===== src/rtl/deserializer_if.sv =====
// Serial-in / parallel-out bundle for the receive-side deserializer.
// The slave modport is the deserializer; the master feeds bits and takes words.
interface deserializer_if #(
    parameter int DATA_BUS_WIDTH = 16,
    parameter int DATA_MOD_WIDTH = 4
);
    logic                      ser_data_i;
    logic                      ser_data_val_i;
    logic [DATA_BUS_WIDTH-1:0] deser_data_o;
    logic [DATA_MOD_WIDTH-1:0] deser_data_mod_o;
    logic                      deser_data_val_o;
    logic                      busy_o;
    logic                      drop_o;

    modport slave (
        input  ser_data_i,
        input  ser_data_val_i,
        output deser_data_o,
        output deser_data_mod_o,
        output deser_data_val_o,
        output busy_o,
        output drop_o
    );

    modport master (
        output ser_data_i,
        output ser_data_val_i,
        input  deser_data_o,
        input  deser_data_mod_o,
        input  deser_data_val_o,
        input  busy_o,
        input  drop_o
    );
endinterface


===== src/rtl/deserializer.sv =====
// Reassembles MSB-first serial bursts into left-aligned parallel words.
// Full words end on their last bit; shorter bursts end on the first idle cycle.
module deserializer #(
    parameter int DATA_BUS_WIDTH = 16,
    parameter int DATA_MOD_WIDTH = 4
) (
    input  logic clk_i,
    input  logic arstn_i,
    deserializer_if.slave bus
);
    localparam int W = DATA_BUS_WIDTH;
    localparam int M = DATA_MOD_WIDTH;
    localparam logic [M-1:0] LAST_IDX = M'(W - 1);
    localparam logic [M:0]   LAST_CNT = (M + 1)'(W - 1);
    localparam logic [M:0]   MIN_CNT  = (M + 1)'(3);

    typedef enum logic [1:0] {
        IDLE    = 2'd0,
        COLLECT = 2'd1
    } state_t;

    state_t         state_q, state_d;
    logic [M:0]     bit_cnt_q, bit_cnt_d;
    logic [W-1:0]   shreg_q, shreg_d;
    logic [W-1:0]   data_q, data_d;
    logic [M-1:0]   mod_q, mod_d;
    logic           val_q, val_d;
    logic           drop_q, drop_d;
    logic           rst_sync_q;
    logic [M-1:0]   wr_idx;

    // Assertion is immediate; release takes effect one edge later.
    always_ff @(posedge clk_i or negedge arstn_i) begin
        if (!arstn_i) rst_sync_q <= 1'b0;
        else          rst_sync_q <= 1'b1;
    end

    assign wr_idx = LAST_IDX - bit_cnt_q[M-1:0];

    always_comb begin
        state_d   = state_q;
        bit_cnt_d = bit_cnt_q;
        shreg_d   = shreg_q;
        data_d    = data_q;
        mod_d     = mod_q;
        val_d     = 1'b0;
        drop_d    = 1'b0;
        unique case (state_q)
            IDLE: begin
                if (bus.ser_data_val_i) begin
                    shreg_d        = '0;
                    shreg_d[W-1]   = bus.ser_data_i;
                    bit_cnt_d      = (M + 1)'(1);
                    state_d        = COLLECT;
                end
            end
            COLLECT: begin
                if (bus.ser_data_val_i) begin
                    shreg_d[wr_idx] = bus.ser_data_i;
                    if (bit_cnt_q == LAST_CNT) begin
                        data_d    = shreg_d;
                        mod_d     = '0;
                        val_d     = 1'b1;
                        shreg_d   = '0;
                        bit_cnt_d = '0;
                        state_d   = IDLE;
                    end else begin
                        bit_cnt_d = bit_cnt_q + 1'b1;
                    end
                end else begin
                    if (bit_cnt_q >= MIN_CNT) begin
                        data_d = shreg_q;
                        mod_d  = bit_cnt_q[M-1:0];
                        val_d  = 1'b1;
                    end else begin
                        drop_d = 1'b1;
                    end
                    shreg_d   = '0;
                    bit_cnt_d = '0;
                    state_d   = IDLE;
                end
            end
            default: begin
                shreg_d   = '0;
                bit_cnt_d = '0;
                state_d   = IDLE;
            end
        endcase
    end

    always_ff @(posedge clk_i or negedge rst_sync_q) begin
        if (!rst_sync_q) begin
            state_q   <= IDLE;
            bit_cnt_q <= '0;
            shreg_q   <= '0;
            data_q    <= '0;
            mod_q     <= '0;
            val_q     <= 1'b0;
            drop_q    <= 1'b0;
        end else begin
            state_q   <= state_d;
            bit_cnt_q <= bit_cnt_d;
            shreg_q   <= shreg_d;
            data_q    <= data_d;
            mod_q     <= mod_d;
            val_q     <= val_d;
            drop_q    <= drop_d;
        end
    end

    assign bus.deser_data_o     = data_q;
    assign bus.deser_data_mod_o = mod_q;
    assign bus.deser_data_val_o = val_q;
    assign bus.drop_o           = drop_q;
    assign bus.busy_o           = (state_q == COLLECT);
endmodule


===== src/flat_wrapper.sv =====
// flat-port wrapper written by rule: the top's interface ports become plain ports
module deserializer_flat 
#(
    parameter int DATA_BUS_WIDTH = 16,
    parameter int DATA_MOD_WIDTH = 4
)
  (clk_i, arstn_i, bus_ser_data_i, bus_ser_data_val_i, bus_deser_data_o, bus_deser_data_mod_o, bus_deser_data_val_o, bus_busy_o, bus_drop_o);
  deserializer_if #(.DATA_BUS_WIDTH(DATA_BUS_WIDTH), .DATA_MOD_WIDTH(DATA_MOD_WIDTH)) bus_i ();
  input  logic clk_i;
  input  logic arstn_i;
  input wire logic [$bits(bus_i.ser_data_i)-1:0] bus_ser_data_i;
  input wire logic [$bits(bus_i.ser_data_val_i)-1:0] bus_ser_data_val_i;
  output wire logic [$bits(bus_i.deser_data_o)-1:0] bus_deser_data_o;
  output wire logic [$bits(bus_i.deser_data_mod_o)-1:0] bus_deser_data_mod_o;
  output wire logic [$bits(bus_i.deser_data_val_o)-1:0] bus_deser_data_val_o;
  output wire logic [$bits(bus_i.busy_o)-1:0] bus_busy_o;
  output wire logic [$bits(bus_i.drop_o)-1:0] bus_drop_o;
  assign bus_i.ser_data_i = bus_ser_data_i;
  assign bus_i.ser_data_val_i = bus_ser_data_val_i;
  assign bus_deser_data_o = bus_i.deser_data_o;
  assign bus_deser_data_mod_o = bus_i.deser_data_mod_o;
  assign bus_deser_data_val_o = bus_i.deser_data_val_o;
  assign bus_busy_o = bus_i.busy_o;
  assign bus_drop_o = bus_i.drop_o;
  deserializer #(.DATA_BUS_WIDTH(DATA_BUS_WIDTH), .DATA_MOD_WIDTH(DATA_MOD_WIDTH)) u_core (.clk_i(clk_i), .arstn_i(arstn_i), .bus(bus_i));
endmodule

===== config.mk =====
export PLATFORM = ihp-sg13g2
export DESIGN_NAME = deserializer_flat
export DESIGN_NICKNAME = d
export VERILOG_FILES = /design/src/rtl/deserializer_if.sv /design/src/rtl/deserializer.sv /design/src/flat_wrapper.sv
export SDC_FILE = /design/constraint.sdc
export NUM_CORES = 1
export LEC_CHECK = 0
export BUFFER_PORTS_ARGS = -buffer_cell sg13g2_buf_4
export CAP_MARGIN = 0
export CORE_UTILIZATION = 52
export DETAILED_ROUTE_END_ITERATION = 8
export GPL_TIMING_DRIVEN = 0
export HOLD_SLACK_MARGIN = 0.06
export PLACE_DENSITY_LB_ADDON = 0.2
export SYNTH_ARGS = -nofsm -noshare
export SYNTH_HDL_FRONTEND = slang
export SYNTH_SLANG_ARGS = --single-unit

===== constraint.sdc =====
create_clock -name clk_i -period 1.2 [get_ports clk_i]
set_input_delay 0.24 -clock clk_i [delete_from_list [all_inputs] [get_ports clk_i]]
set_output_delay 0.24 -clock clk_i [all_outputs]
set_load 0.03 [all_outputs]

==> flow_summary_export.csv, run 1 <==
group,metric,value,unit
setup_path,worstSetupPathType,"register to register",
global_routing,grt_pass1_vias,2012,
floorplanning,die_height,126,um
floorplanning,placement_rows,23,
min_path,timing.hold.worst.class,"primary input to asynchronous set/reset pin",
global_routing,antenna_found_initial,0,
place,place_congestion,0.438,
sta,final_period_minus_worst_setup_slack,1.16,ns
power,power.ir.vdd_worst,6820,uV
cts,insertion_delay,0.23,ns
power,power_frac_seq,67.7,%
synthesis,yosys.area.top_type,"sg13g2_dfrbpq_1",
route,wire_per_inst,25.3,um
synthesis,synth_top_area_share,51.5,%
floorplanning,io_pins,27,
global_routing,grt_first_pass_wirelength,13.0,mm
power,cellInternalPower,2590,uW
cts,cts.clk_slew.worst_paths,0.05,ns
finish,antenna_cells,0,
synthesis,net_count_of_the_mapped_netlist,249,
finish,utilization,68.4,%
floorplanning,fp.coreArea,7850,um2
route,drc,0,
synthesis,synth.top_cells.by_area,"sg13g2_dfrbpq_1 (52%), sg13g2_mux2_1 (16%), sg13g2_o21ai_1 (4.0%)",
sta,fin_tns_setup,0,ns
outcome,result_of_the_run,"completed",
place,post_dp_cell_area,4860,um2
sta,setup-violations-final,0,
setup_path,required,1.31,ns
synthesis,synth_cells,245,
cts,ctsLongestPathBuffers,2,
cts,total_of_hold_buffers_inserted_after_clock_tree_synthesis,0,
route,wirelength,8.33,mm
finish,finalInstanceArea,5360,um2
cts,cts_root_buf,"sg13g2_buf_4",
synthesis,ys_seq_area_share,51.5,%
sta,finalMaxSlewViolations,0,
sta,layout_worst_path_cycle_share,96.6,%
floorplanning,die-width,126,um
setup_path,worstSetupEndpointType,"register",
route,pre_repair_dr_iteration_count,4,
synthesis,flops_latches_synth,45,
cts,htreeDepth,3,
sta,worst_slew_pin_slew,0.231,ns
finish,area_growth,25.4,%
route,via_count,2035,
power,power.combinational.fraction,13.2,%
synthesis,yosysWarningCount,1,
power,share_clk_of_total_power,19.1,%
cts,cts-buffers-inserted,9,
place,detailedPlacementHpwl,6.02,mm
route,via_per_inst,6.19,
power,power.switching,578,uW
sta,final-hold-violation-count,0,
synthesis,synthDistinctLibCells,22,
power,pwr_density_cell,590,nW/um2
sta,worst_clock_skew,0.00781,ns
place,io_buffer_count,25,
floorplanning,start_util,54.5,%
finish,final_layout_size_suffix_gt1_share,24.6,%
job,number_of_max_capacitance_violations_reported,0,
sta,worst_slew_margin_rel,90.8,%
route,drtAntennaViolNets,0,
cts,clock_tree_from_tritoncts,"built",
floorplanning,die_area,15800,um2
global_routing,globalRouteOverflowTotal,0,
cts,clock_sink_count,45,
synthesis,postSynthAreaPerCell,17.5,um2
sta,drv_fanout,0,
route,drt_iter0_drc,134,
floorplanning,tapcell.inserted,0,
global_routing,grt.total_usage,7.53,%
setup_path,timing.critical_path.from_type,"register",
power,p_leak,0.196,uW
sta,rsz0062_at_grt,"true",
finish,num-nets-final,332,
setup_path,critPathMaxFanout,8,
global_routing,grt_max_degree,9,
setup_path,cp_data_arrival_time,1.27,ns
synthesis,synthesis.area,4280,um2
sta,timing.fmax,863,MHz
finish,n_fill_cell,361,
power,power.share.switching,18.3,%
==> state kept, by name, indices dropped and copies added (netlist names) <==
register	flops
u_core.bit_cnt_q	5
u_core.bus.deser_data_val_o	1
u_core.state_q	1
u_core.bus.deser_data_mod_o	4
u_core.rst_sync_q	1
u_core.bus.drop_o	1
u_core.bus.deser_data_o	16
u_core.shreg_q	16
==> cell families after synthesis <==
group                     count (synthesis)  share of synthesized area [%]
buffers and inverters                    42                           7.04
xor gates and xnor gates                  2                          0.679
DFF                                      45                           51.5
and+or+nand+nor                          79                           16.4
AOI/OAI and AO/OA                        39                           8.44
other                                     1                          0.170
muxes                                    37                           15.7
==> metal layers <==
metal | global-route usage [%] | wire, um
Metal2 | 19.9 | 4250
Metal3 | 11.0 | 3540
Metal4 | 0.423 | 531
Metal5 | 0 | 8
==> worst max-delay path: stages (launching register included) <==
cell	delay [ns]
sg13g2_dfrbpq_2	0.24
sg13g2_nor2b_2	0.19
sg13g2_buf_1	0.13
sg13g2_buf_4	0.13
sg13g2_nand3_1	0.10
sg13g2_mux2_1	0.15
sg13g2_mux2_1	0.11
==> area by class of cell <==
cell class | count | area [um2] | area share, %
Clock buffer | 9 | 131 | 2.44
Buffer | 22 | 207 | 3.86
Timing Repair Buffer | 75 | 894 | 16.7
Multi-Input combinational cell | 157 | 1800 | 33.6
Clock inverter | 3 | 16.3 | 0.304
Tie cell | 1 | 7.26 | 0.135
Sequential cell | 45 | 2210 | 41.3
Inverter | 17 | 92.5 | 1.73
==> cells in the mapped netlist <==
cell type	instances
sg13g2_a21o_1	2
sg13g2_a21oi_1	18
sg13g2_and2_1	3
sg13g2_and4_1	1
sg13g2_buf_1	16
sg13g2_buf_2	7
sg13g2_buf_4	2
sg13g2_dfrbpq_1	45
sg13g2_inv_1	17
sg13g2_mux2_1	37
sg13g2_nand2_1	23
sg13g2_nand2b_1	3
sg13g2_nand3_1	18
sg13g2_nand4_1	15
sg13g2_nor2_1	6
sg13g2_nor2b_1	8
sg13g2_nor3_1	1
sg13g2_o21ai_1	19
sg13g2_or4_1	1
sg13g2_tiehi	1
sg13g2_xnor2_1	1
sg13g2_xor2_1	1
==> cells in the final DEF (no fill, tap or decap), drive strengths merged <==
cell	n
a21oi	18
xnor2	1
nor2	6
buf	106
nand2b	3
mux2	37
or4	1
dfrbpq	45
and4	1
nand4	15
nand2	23
xor2	1
a21o	2
nor2b	8
nor3	1
nand3	18
inv	20
o21ai	19
tiehi	1
and2	3
==> power by group through the flow <==
stage          Sequential (uW)  Clock, uW  Combinational, uW
2_1_floorplan             2210          0                165
3_3_place_gp              2180          0                308
3_5_place_dp              2160          0                357
4_1_cts                   2140        624                388
5_1_grt                   2140        680                446
6_report                  2140        606                417
==> timing repair <==
action,in CTS,in global routing
pin swaps,4,5
resized for setup,39,19
setup buffers,9,12
setup endpoints to repair,41,37
==> final timing paths <==
kind | endpoint | slack (ns) | start | depth (start not counted)
setup reg to reg | u_core.bus.deser_data_o[10] | 0.04 | u_core.bit_cnt_q[0] | 6
max in group asynchronous | u_core.bus.deser_data_o[6] | 0.17 | u_core.rst_sync_q | 3
min in group clk_i | u_core.bit_cnt_q[2] | 0.28 | bus_ser_data_val_i | 4
hold / removal | u_core.rst_sync_q | 0.18 | arstn_i | 1
hold reg to reg | u_core.shreg_q[8] | 0.30 | u_core.shreg_q[8] | 2
setup / recovery | u_core.bus.deser_data_o[10] | 0.04 | u_core.bit_cnt_q[0] | 6
==> metrics by stage <==
step	worst slack (ns)	instances	hold WS (ns)	total power [uW]
floorplan	0.0797	245	0.277	2380
global placement	-0.188	270	0.288	2490
detailed placement	-0.527	300	0.291	2520
CTS	0.00447	319	0.167	3150
global route	-0.0281	329	0.152	3270
finish	0.0408	329	0.178	3170
Note: power is estimated with default switching activity, not from simulation.
==> run 2, diff against run 1 <==
==> constraint.sdc (replaced) <==
create_clock -name clk_i -period 1.2 [get_ports clk_i]
set_input_delay 0.24 -clock clk_i [delete_from_list [all_inputs] [get_ports clk_i]]
set_output_delay 0.24 -clock clk_i [all_outputs]
set_load 0.05 [all_outputs]
==> flow_summary_export.csv, run 2 (synthesis gave the netlist of run 1 again) <==
group,metric,value,unit
sta,worst_clock_skew,0.0112,ns
cts,total_of_hold_buffers_inserted_after_clock_tree_synthesis,0,
place,io_buffer_count,25,
cts,ctsLongestPathBuffers,2,
finish,layout.cells.most_common_list,"sg13g2_buf_1 (45), sg13g2_dfrbpq_1 (40), sg13g2_buf_4 (39)",
job,number_of_max_capacitance_violations_reported,0,
route,drc,0,
finish,final_layout_size_suffix_gt1_share,23.9,%
setup_path,required,1.32,ns
power,power_frac_seq,65.7,%
floorplanning,fp.coreArea,7850,um2
sta,worst_slew_margin_rel,90.9,%
setup_path,worstSetupPathType,"register to register",
outcome,result_of_the_run,"completed",
floorplanning,start_util,54.5,%
sta,rsz0062_at_grt,"false",
power,pwr_density_cell,605,nW/um2
power,power.share.switching,19.4,%
finish,area_growth,25.8,%
floorplanning,die_area,15800,um2
setup_path,timing.critical_path.slowest_cell_delay,0.23,ns
power,cellInternalPower,2630,uW
global_routing,globalRouteOverflowTotal,0,
place,placement.setup.worst_slack,-0.520,ns
finish,layout_commonest_cell,"sg13g2_buf_1",
route,metal4RoutedLength,536,um
global_routing,grt_pass1_vias,1972,
route,drt_iter0_drc,111,
setup_path,crit_top_cell,"sg13g2_mux2_1",
route,via_per_inst,6.05,
cts,clock_tree_from_tritoncts,"built",
cts,clock_sink_count,45,
cts,cts_root_buf,"sg13g2_buf_4",
route,pre_repair_dr_iteration_count,4,
sta,crit_path_setup_slack_layout,0.0413,ns
cts,insertion_delay,0.23,ns
global_routing,grt_max_degree,9,
floorplanning,die_height,126,um
floorplanning,tapcell.inserted,0,
setup_path,worstSetupEndpointType,"register",
global_routing,grt_first_pass_wirelength,12.8,mm
route,wire_per_inst,24.9,um
setup_path,critical_path.cell_chain,"nor2b_2 > buf_1 > buf_2 > nand3_1 > mux2_1 > mux2_1",
route,routed-wl-metal3,3.52,mm
route,wirelength,8.26,mm
cts,htreeDepth,3,
sta,worst_slew_pin_slew,0.229,ns
floorplanning,placement_rows,23,
sta,timing.fmax,863,MHz
cts,cts.clk_slew.worst_paths,0.05,ns
finish,num-nets-final,330,
power,fin_total_pwr,3260,uW
route,drtAntennaViolNets,0,
power,share_clk_of_total_power,20.5,%
power,p_leak,0.194,uW
global_routing,antenna_found_initial,0,
power,power.switching,630,uW
global_routing,grt.total_usage,7.42,%
cts,cts-buffers-inserted,9,
min_path,timing.hold.worst.class,"primary input to asynchronous set/reset pin",
setup_path,timing.critical_path.slowest_stage_cell,"sg13g2_dfrbpq_2",
floorplanning,io_pins,27,
route,detail_route.wirelength.metal2,4.20,mm
floorplanning,die-width,126,um
sta,final_period_minus_worst_setup_slack,1.16,ns
sta,drv_fanout,0,
setup_path,cp_data_arrival_time,1.27,ns
sta,finalMaxSlewViolations,0,
place,place_congestion,0.438,
place,detailedPlacementHpwl,5.92,mm
setup_path,timing.critical_path.from_type,"register",
route,topRoutingLayerUsed,"Metal4",
sta,final-hold-violation-count,0,
finish,antenna_cells,0,
sta,setup-violations-final,0,
setup_path,critPathMaxFanout,8,
power,power.ir.vdd_worst,4170,uV
sta,layout_worst_path_cycle_share,96.6,%
route,via_count,2002,
power,power.combinational.fraction,13.8,%
## run 2: path summary, 6_finish.rpt
kind | endpoint | cells after the start | slack (ns) | startpoint
setup / recovery | u_core.bus.deser_data_o[9] | 6 | 0.04 | u_core.bit_cnt_q[1]
hold / removal | u_core.rst_sync_q | 1 | 0.17 | arstn_i
setup reg to reg | u_core.bus.deser_data_o[9] | 6 | 0.04 | u_core.bit_cnt_q[1]
hold reg to reg | u_core.shreg_q[8] | 2 | 0.30 | u_core.shreg_q[8]
max in group asynchronous | u_core.bus.deser_data_o[6] | 3 | 0.21 | u_core.rst_sync_q
min in group clk_i | u_core.bit_cnt_q[2] | 4 | 0.28 | bus_ser_data_val_i
## run 2: power by group through the flow
stage / sequential (uW) / clock [uW] / combinational, uW
after floorplan: 2250 / 0 / 165
after global placement: 2180 / 0 / 343
after detailed placement: 2160 / 0 / 388
after CTS: 2140 / 671 / 413
after global routing: 2140 / 720 / 481
final: 2140 / 667 / 450
## run 2: critical path, delay by kind of cell, from the launching register on
| family | cells | cell delay (ns) |
|---|---|---|
| flops | 1 | 0.23 |
| mux | 2 | 0.26 |
| simple gates | 2 | 0.28 |
| buf+inv | 2 | 0.28 |
## run 2: metrics by stage
step           instances  hold slack (ns)  setup TNS (ns)  util [%]  cell area, um2
6_report             331            0.171               0      68.6            5380
5_1_grt              331            0.144               0      68.6            5380
4_1_cts              319            0.165               0      66.2            5190
3_5_place_dp         300            0.291          -10.83      61.9            4860
3_3_place_gp         270            0.288           -9.56      59.2            4640
2_1_floorplan        245            0.277               0         -            4280
## run 2: layout make-up
| class | count | area (um2) |
|---|---|---|
| Fill cell | 362 | 2460 |
| Sequential cell | 45 | 2210 |
| Multi-Input combinational cell | 157 | 1800 |
| Timing Repair Buffer | 73 | 884 |
| Buffer | 22 | 205 |
| Clock buffer | 13 | 160 |
| Inverter | 17 | 92.5 |
| Clock inverter | 3 | 16.3 |
| Tie cell | 1 | 7.26 |
## run 2: per-layer routing
metal,GRT usage (%),vias to the layer above
Metal1,-,1041
Metal2,19.1,881
Metal3,11.4,80
Metal4,0.121,0
Metal5,0,-
## run 2: repair_timing
item,in CTS,in global routing
setup buffers,5,14
pin swaps,4,5
resized for setup,36,20
endpoints found under the setup margin,40,35
==> run 3, diff against run 2 <==
ABC_AREA = 1   (was default)
CAP_MARGIN = default   (was 0)
CORE_UTILIZATION = 53   (was 52)
==> flow_summary_export.csv, run 3 <==
group,metric,value,unit
outcome,result_of_the_run,"completed",
power,p_leak,0.187,uW
finish,num-nets-final,398,
min_path,timing.hold.worst.class,"primary input to asynchronous set/reset pin",
floorplanning,die_height,126,um
floorplanning,io_pins,27,
job,number_of_max_capacitance_violations_reported,0,
power,pwr_density_cell,734,nW/um2
sta,worst_slew_pin_slew,0.250,ns
cts,insertion_delay,0.23,ns
sta,layout_worst_path_cycle_share,95.9,%
synthesis,synth_cells,311,
finish,multi_input_comb_area,1930,um2
setup_path,timing.critical_path.slowest_stage_cell,"sg13g2_dfrbpq_2",
synthesis,synthDistinctLibCells,20,
global_routing,grt_max_degree,9,
setup_path,timing.critical_path.slowest_cell_delay,0.20,ns
synthesis,postSynthAreaPerCell,14.2,um2
finish,area_growth,21.9,%
place,placement.setup.worst_slack,-0.459,ns
power,power.ir.vdd_worst,10100,uV
sta,crit_path_setup_slack_layout,0.0490,ns
place,place_congestion,0.454,
finish,n_fill_cell,399,
setup_path,timing.critical_path.from_type,"register",
route,drc,0,
cts,cts.clk_slew.worst_paths,0.05,ns
setup_path,cp_data_arrival_time,1.27,ns
sta,setup-violations-final,0,
route,wire_per_inst,22.6,um
synthesis,yosys.cell_count.top_type,"sg13g2_nand2_1",
synthesis,synth_top_area_share,49.8,%
setup_path,critical_path.cell_chain,"nor2_2 > buf_8 > nand3_1 > buf_2 > buf_1 > buf_1 > buf_1 > buf_1 > buf_1 > buf_2 > nor2_2",
floorplanning,start_util,56.2,%
floorplanning,die-width,126,um
route,via_count,2314,
floorplanning,placement_rows,23,
sta,finalMaxSlewViolations,0,
place,detailedPlacementHpwl,6.42,mm
synthesis,yosysWarningCount,1,
cts,clock_sink_count,45,
finish,utilization,68.5,%
cts,cts_root_buf,"sg13g2_buf_4",
sta,final-hold-violation-count,0,
setup_path,worstSetupEndpointType,"register",
synthesis,net_count_of_the_mapped_netlist,315,
place,io_buffer_count,25,
floorplanning,die_area,16000,um2
setup_path,r2r.worst_path.cells,11,
route,via_per_inst,5.86,
global_routing,globalRouteOverflowTotal,0,
synthesis,flops_latches_synth,45,
setup_path,crit_top_cell,"sg13g2_buf_1",
synthesis,synth.cells.most_frequent,"sg13g2_nand2_1 (98), sg13g2_dfrbpq_1 (45), sg13g2_nand3_1 (35), sg13g2_o21ai_1 (26), sg13g2_inv_1 (25)",
global_routing,grt_pass1_vias,2288,
cts,htreeDepth,3,
finish,final_layout_size_suffix_gt1_share,22.3,%
route,drt_iter0_drc,138,
setup_path,required,1.32,ns
global_routing,antenna_found_initial,0,
synthesis,yosys_most_used_dff,"sg13g2_dfrbpq_1",
finish,layout.cells.most_common_list,"sg13g2_nand2_1 (97), sg13g2_buf_1 (43), sg13g2_dfrbpq_1 (41)",
cts,clock_tree_from_tritoncts,"built",
floorplanning,fp.coreArea,7890,um2
sta,worst_slew_margin_rel,90.0,%
setup_path,crit_family,"buffers and inverters",
sta,final_period_minus_worst_setup_slack,1.15,ns
cts,cts-buffers-inserted,9,
finish,seqCellArea,2210,um2
sta,timing.fmax,869,MHz
floorplanning,tapcell.inserted,0,
setup_path,worstSetupPathType,"register to register",
setup_path,cp_num_cells,11,
route,pre_repair_dr_iteration_count,4,
route,wirelength,8.92,mm
global_routing,grt_first_pass_wirelength,13.7,mm
synthesis,synth.top_cells.by_area,"sg13g2_dfrbpq_1 (50%), sg13g2_nand2_1 (16%), sg13g2_nand3_1 (7.2%)",
sta,worst_clock_skew,0.00778,ns
sta,drv_fanout,0,
finish,antenna_cells,0,
setup_path,buffer_and_inverter_count_on_the_worst_path,8,
synthesis,ys_seq_area_share,49.8,%
global_routing,grt.total_usage,7.80,%
cts,ctsLongestPathBuffers,2,
sta,fin_worst_hold_slack,0.177,ns
route,drtAntennaViolNets,0,
synthesis,yosys.area.top_type,"sg13g2_dfrbpq_1",
synthesis,synthesis.area,4430,um2
setup_path,critPathMaxFanout,5,
finish,layout_commonest_cell,"sg13g2_nand2_1",
run 3: changes by cell type after synthesis, sizes merged, moves of 9 or more:
cell | before | now
nand4 | 15 | 0
nor2 | 6 | 27
nand3 | 18 | 35
buf | 25 | 11
inv | 17 | 26
a21oi | 18 | 8
mux2 | 37 | 0
nand2 | 23 | 121
run 3: cells by family (layout without fill, tap and decap cells):
family	Yosys count	count (layout)	share of synthesized area [%]
compound gates	35	35	7.33
buf+inv	37	121	7.08
flops	45	45	49.8
other cells	1	1	0.164
simple gates	193	193	35.7
run 3: metal layers:
| layer | up-vias | global-route usage [%] | routed length [um] |
|---|---|---|---|
| Metal1 | 1191 | - | - |
| Metal2 | 1022 | 19.2 | 4240 |
| Metal3 | 97 | 12.2 | 3880 |
| Metal4 | 4 | 0.715 | 780 |
| Metal5 | - | 0 | 25 |
run 3: what timing repair did:
item | 4_1_cts | 5_1_grt
resized for setup | 12 | 17
pin swaps | 3 | 4
setup buffers | 17 | 12
setup endpoints to repair | 27 | 27
hold buffers | 0 | 0
run 3: where the power goes:
part	total, uW	internal [uW]	switching, uW
Clock	621	283	337
Sequential	2360	2280	80.5
Combinational	987	374	613
run 3: worst register-to-register path, stage by stage (launching register included):
cell and delay [ns]:
sg13g2_dfrbpq_2 0.20, sg13g2_nor2_2 0.09, sg13g2_buf_8 0.10, sg13g2_nand3_1 0.10, sg13g2_buf_2 0.11, sg13g2_buf_1 0.06, sg13g2_buf_1 0.06, sg13g2_buf_1 0.06
sg13g2_buf_1 0.06, sg13g2_buf_1 0.07, sg13g2_buf_2 0.08, sg13g2_nor2_2 0.04
run 3: layout make-up:
type	instances	share of cell area [%]
Sequential cell	45	40.9
Multi-Input combinational cell	228	35.7
Timing Repair Buffer	72	14.5
Buffer	11	3.09
Inverter	26	2.89
Clock buffer	9	2.42
Clock inverter	3	0.302
Tie cell	1	0.134
run 3: path summary, 6_finish.rpt:
kind	slack, ns	from	end
min	0.18	arstn_i	u_core.rst_sync_q
max in group asynchronous	0.36	u_core.rst_sync_q	u_core.shreg_q[6]
max reg2reg	0.05	u_core.bit_cnt_q[3]	u_core.bus.drop_o
max	0.05	u_core.bit_cnt_q[3]	u_core.bus.drop_o
min reg2reg	0.30	u_core.bus.deser_data_o[3]	u_core.bus.deser_data_o[3]
min in group clk_i	0.29	bus_ser_data_i	u_core.shreg_q[5]
run 3: per-stage QoR:
stage | total power [uW] | std cells | TNS, ns | instance area [um2]
final | 3970 | 395 | 0 | 5400
after global routing | 4120 | 395 | -0.0213 | 5400
after CTS | 3950 | 384 | 0 | 5250
after detailed placement | 3290 | 355 | -7.68 | 4930
after global placement | 3250 | 336 | -10.07 | 4790
after floorplan | 2970 | 311 | 0 | 4430
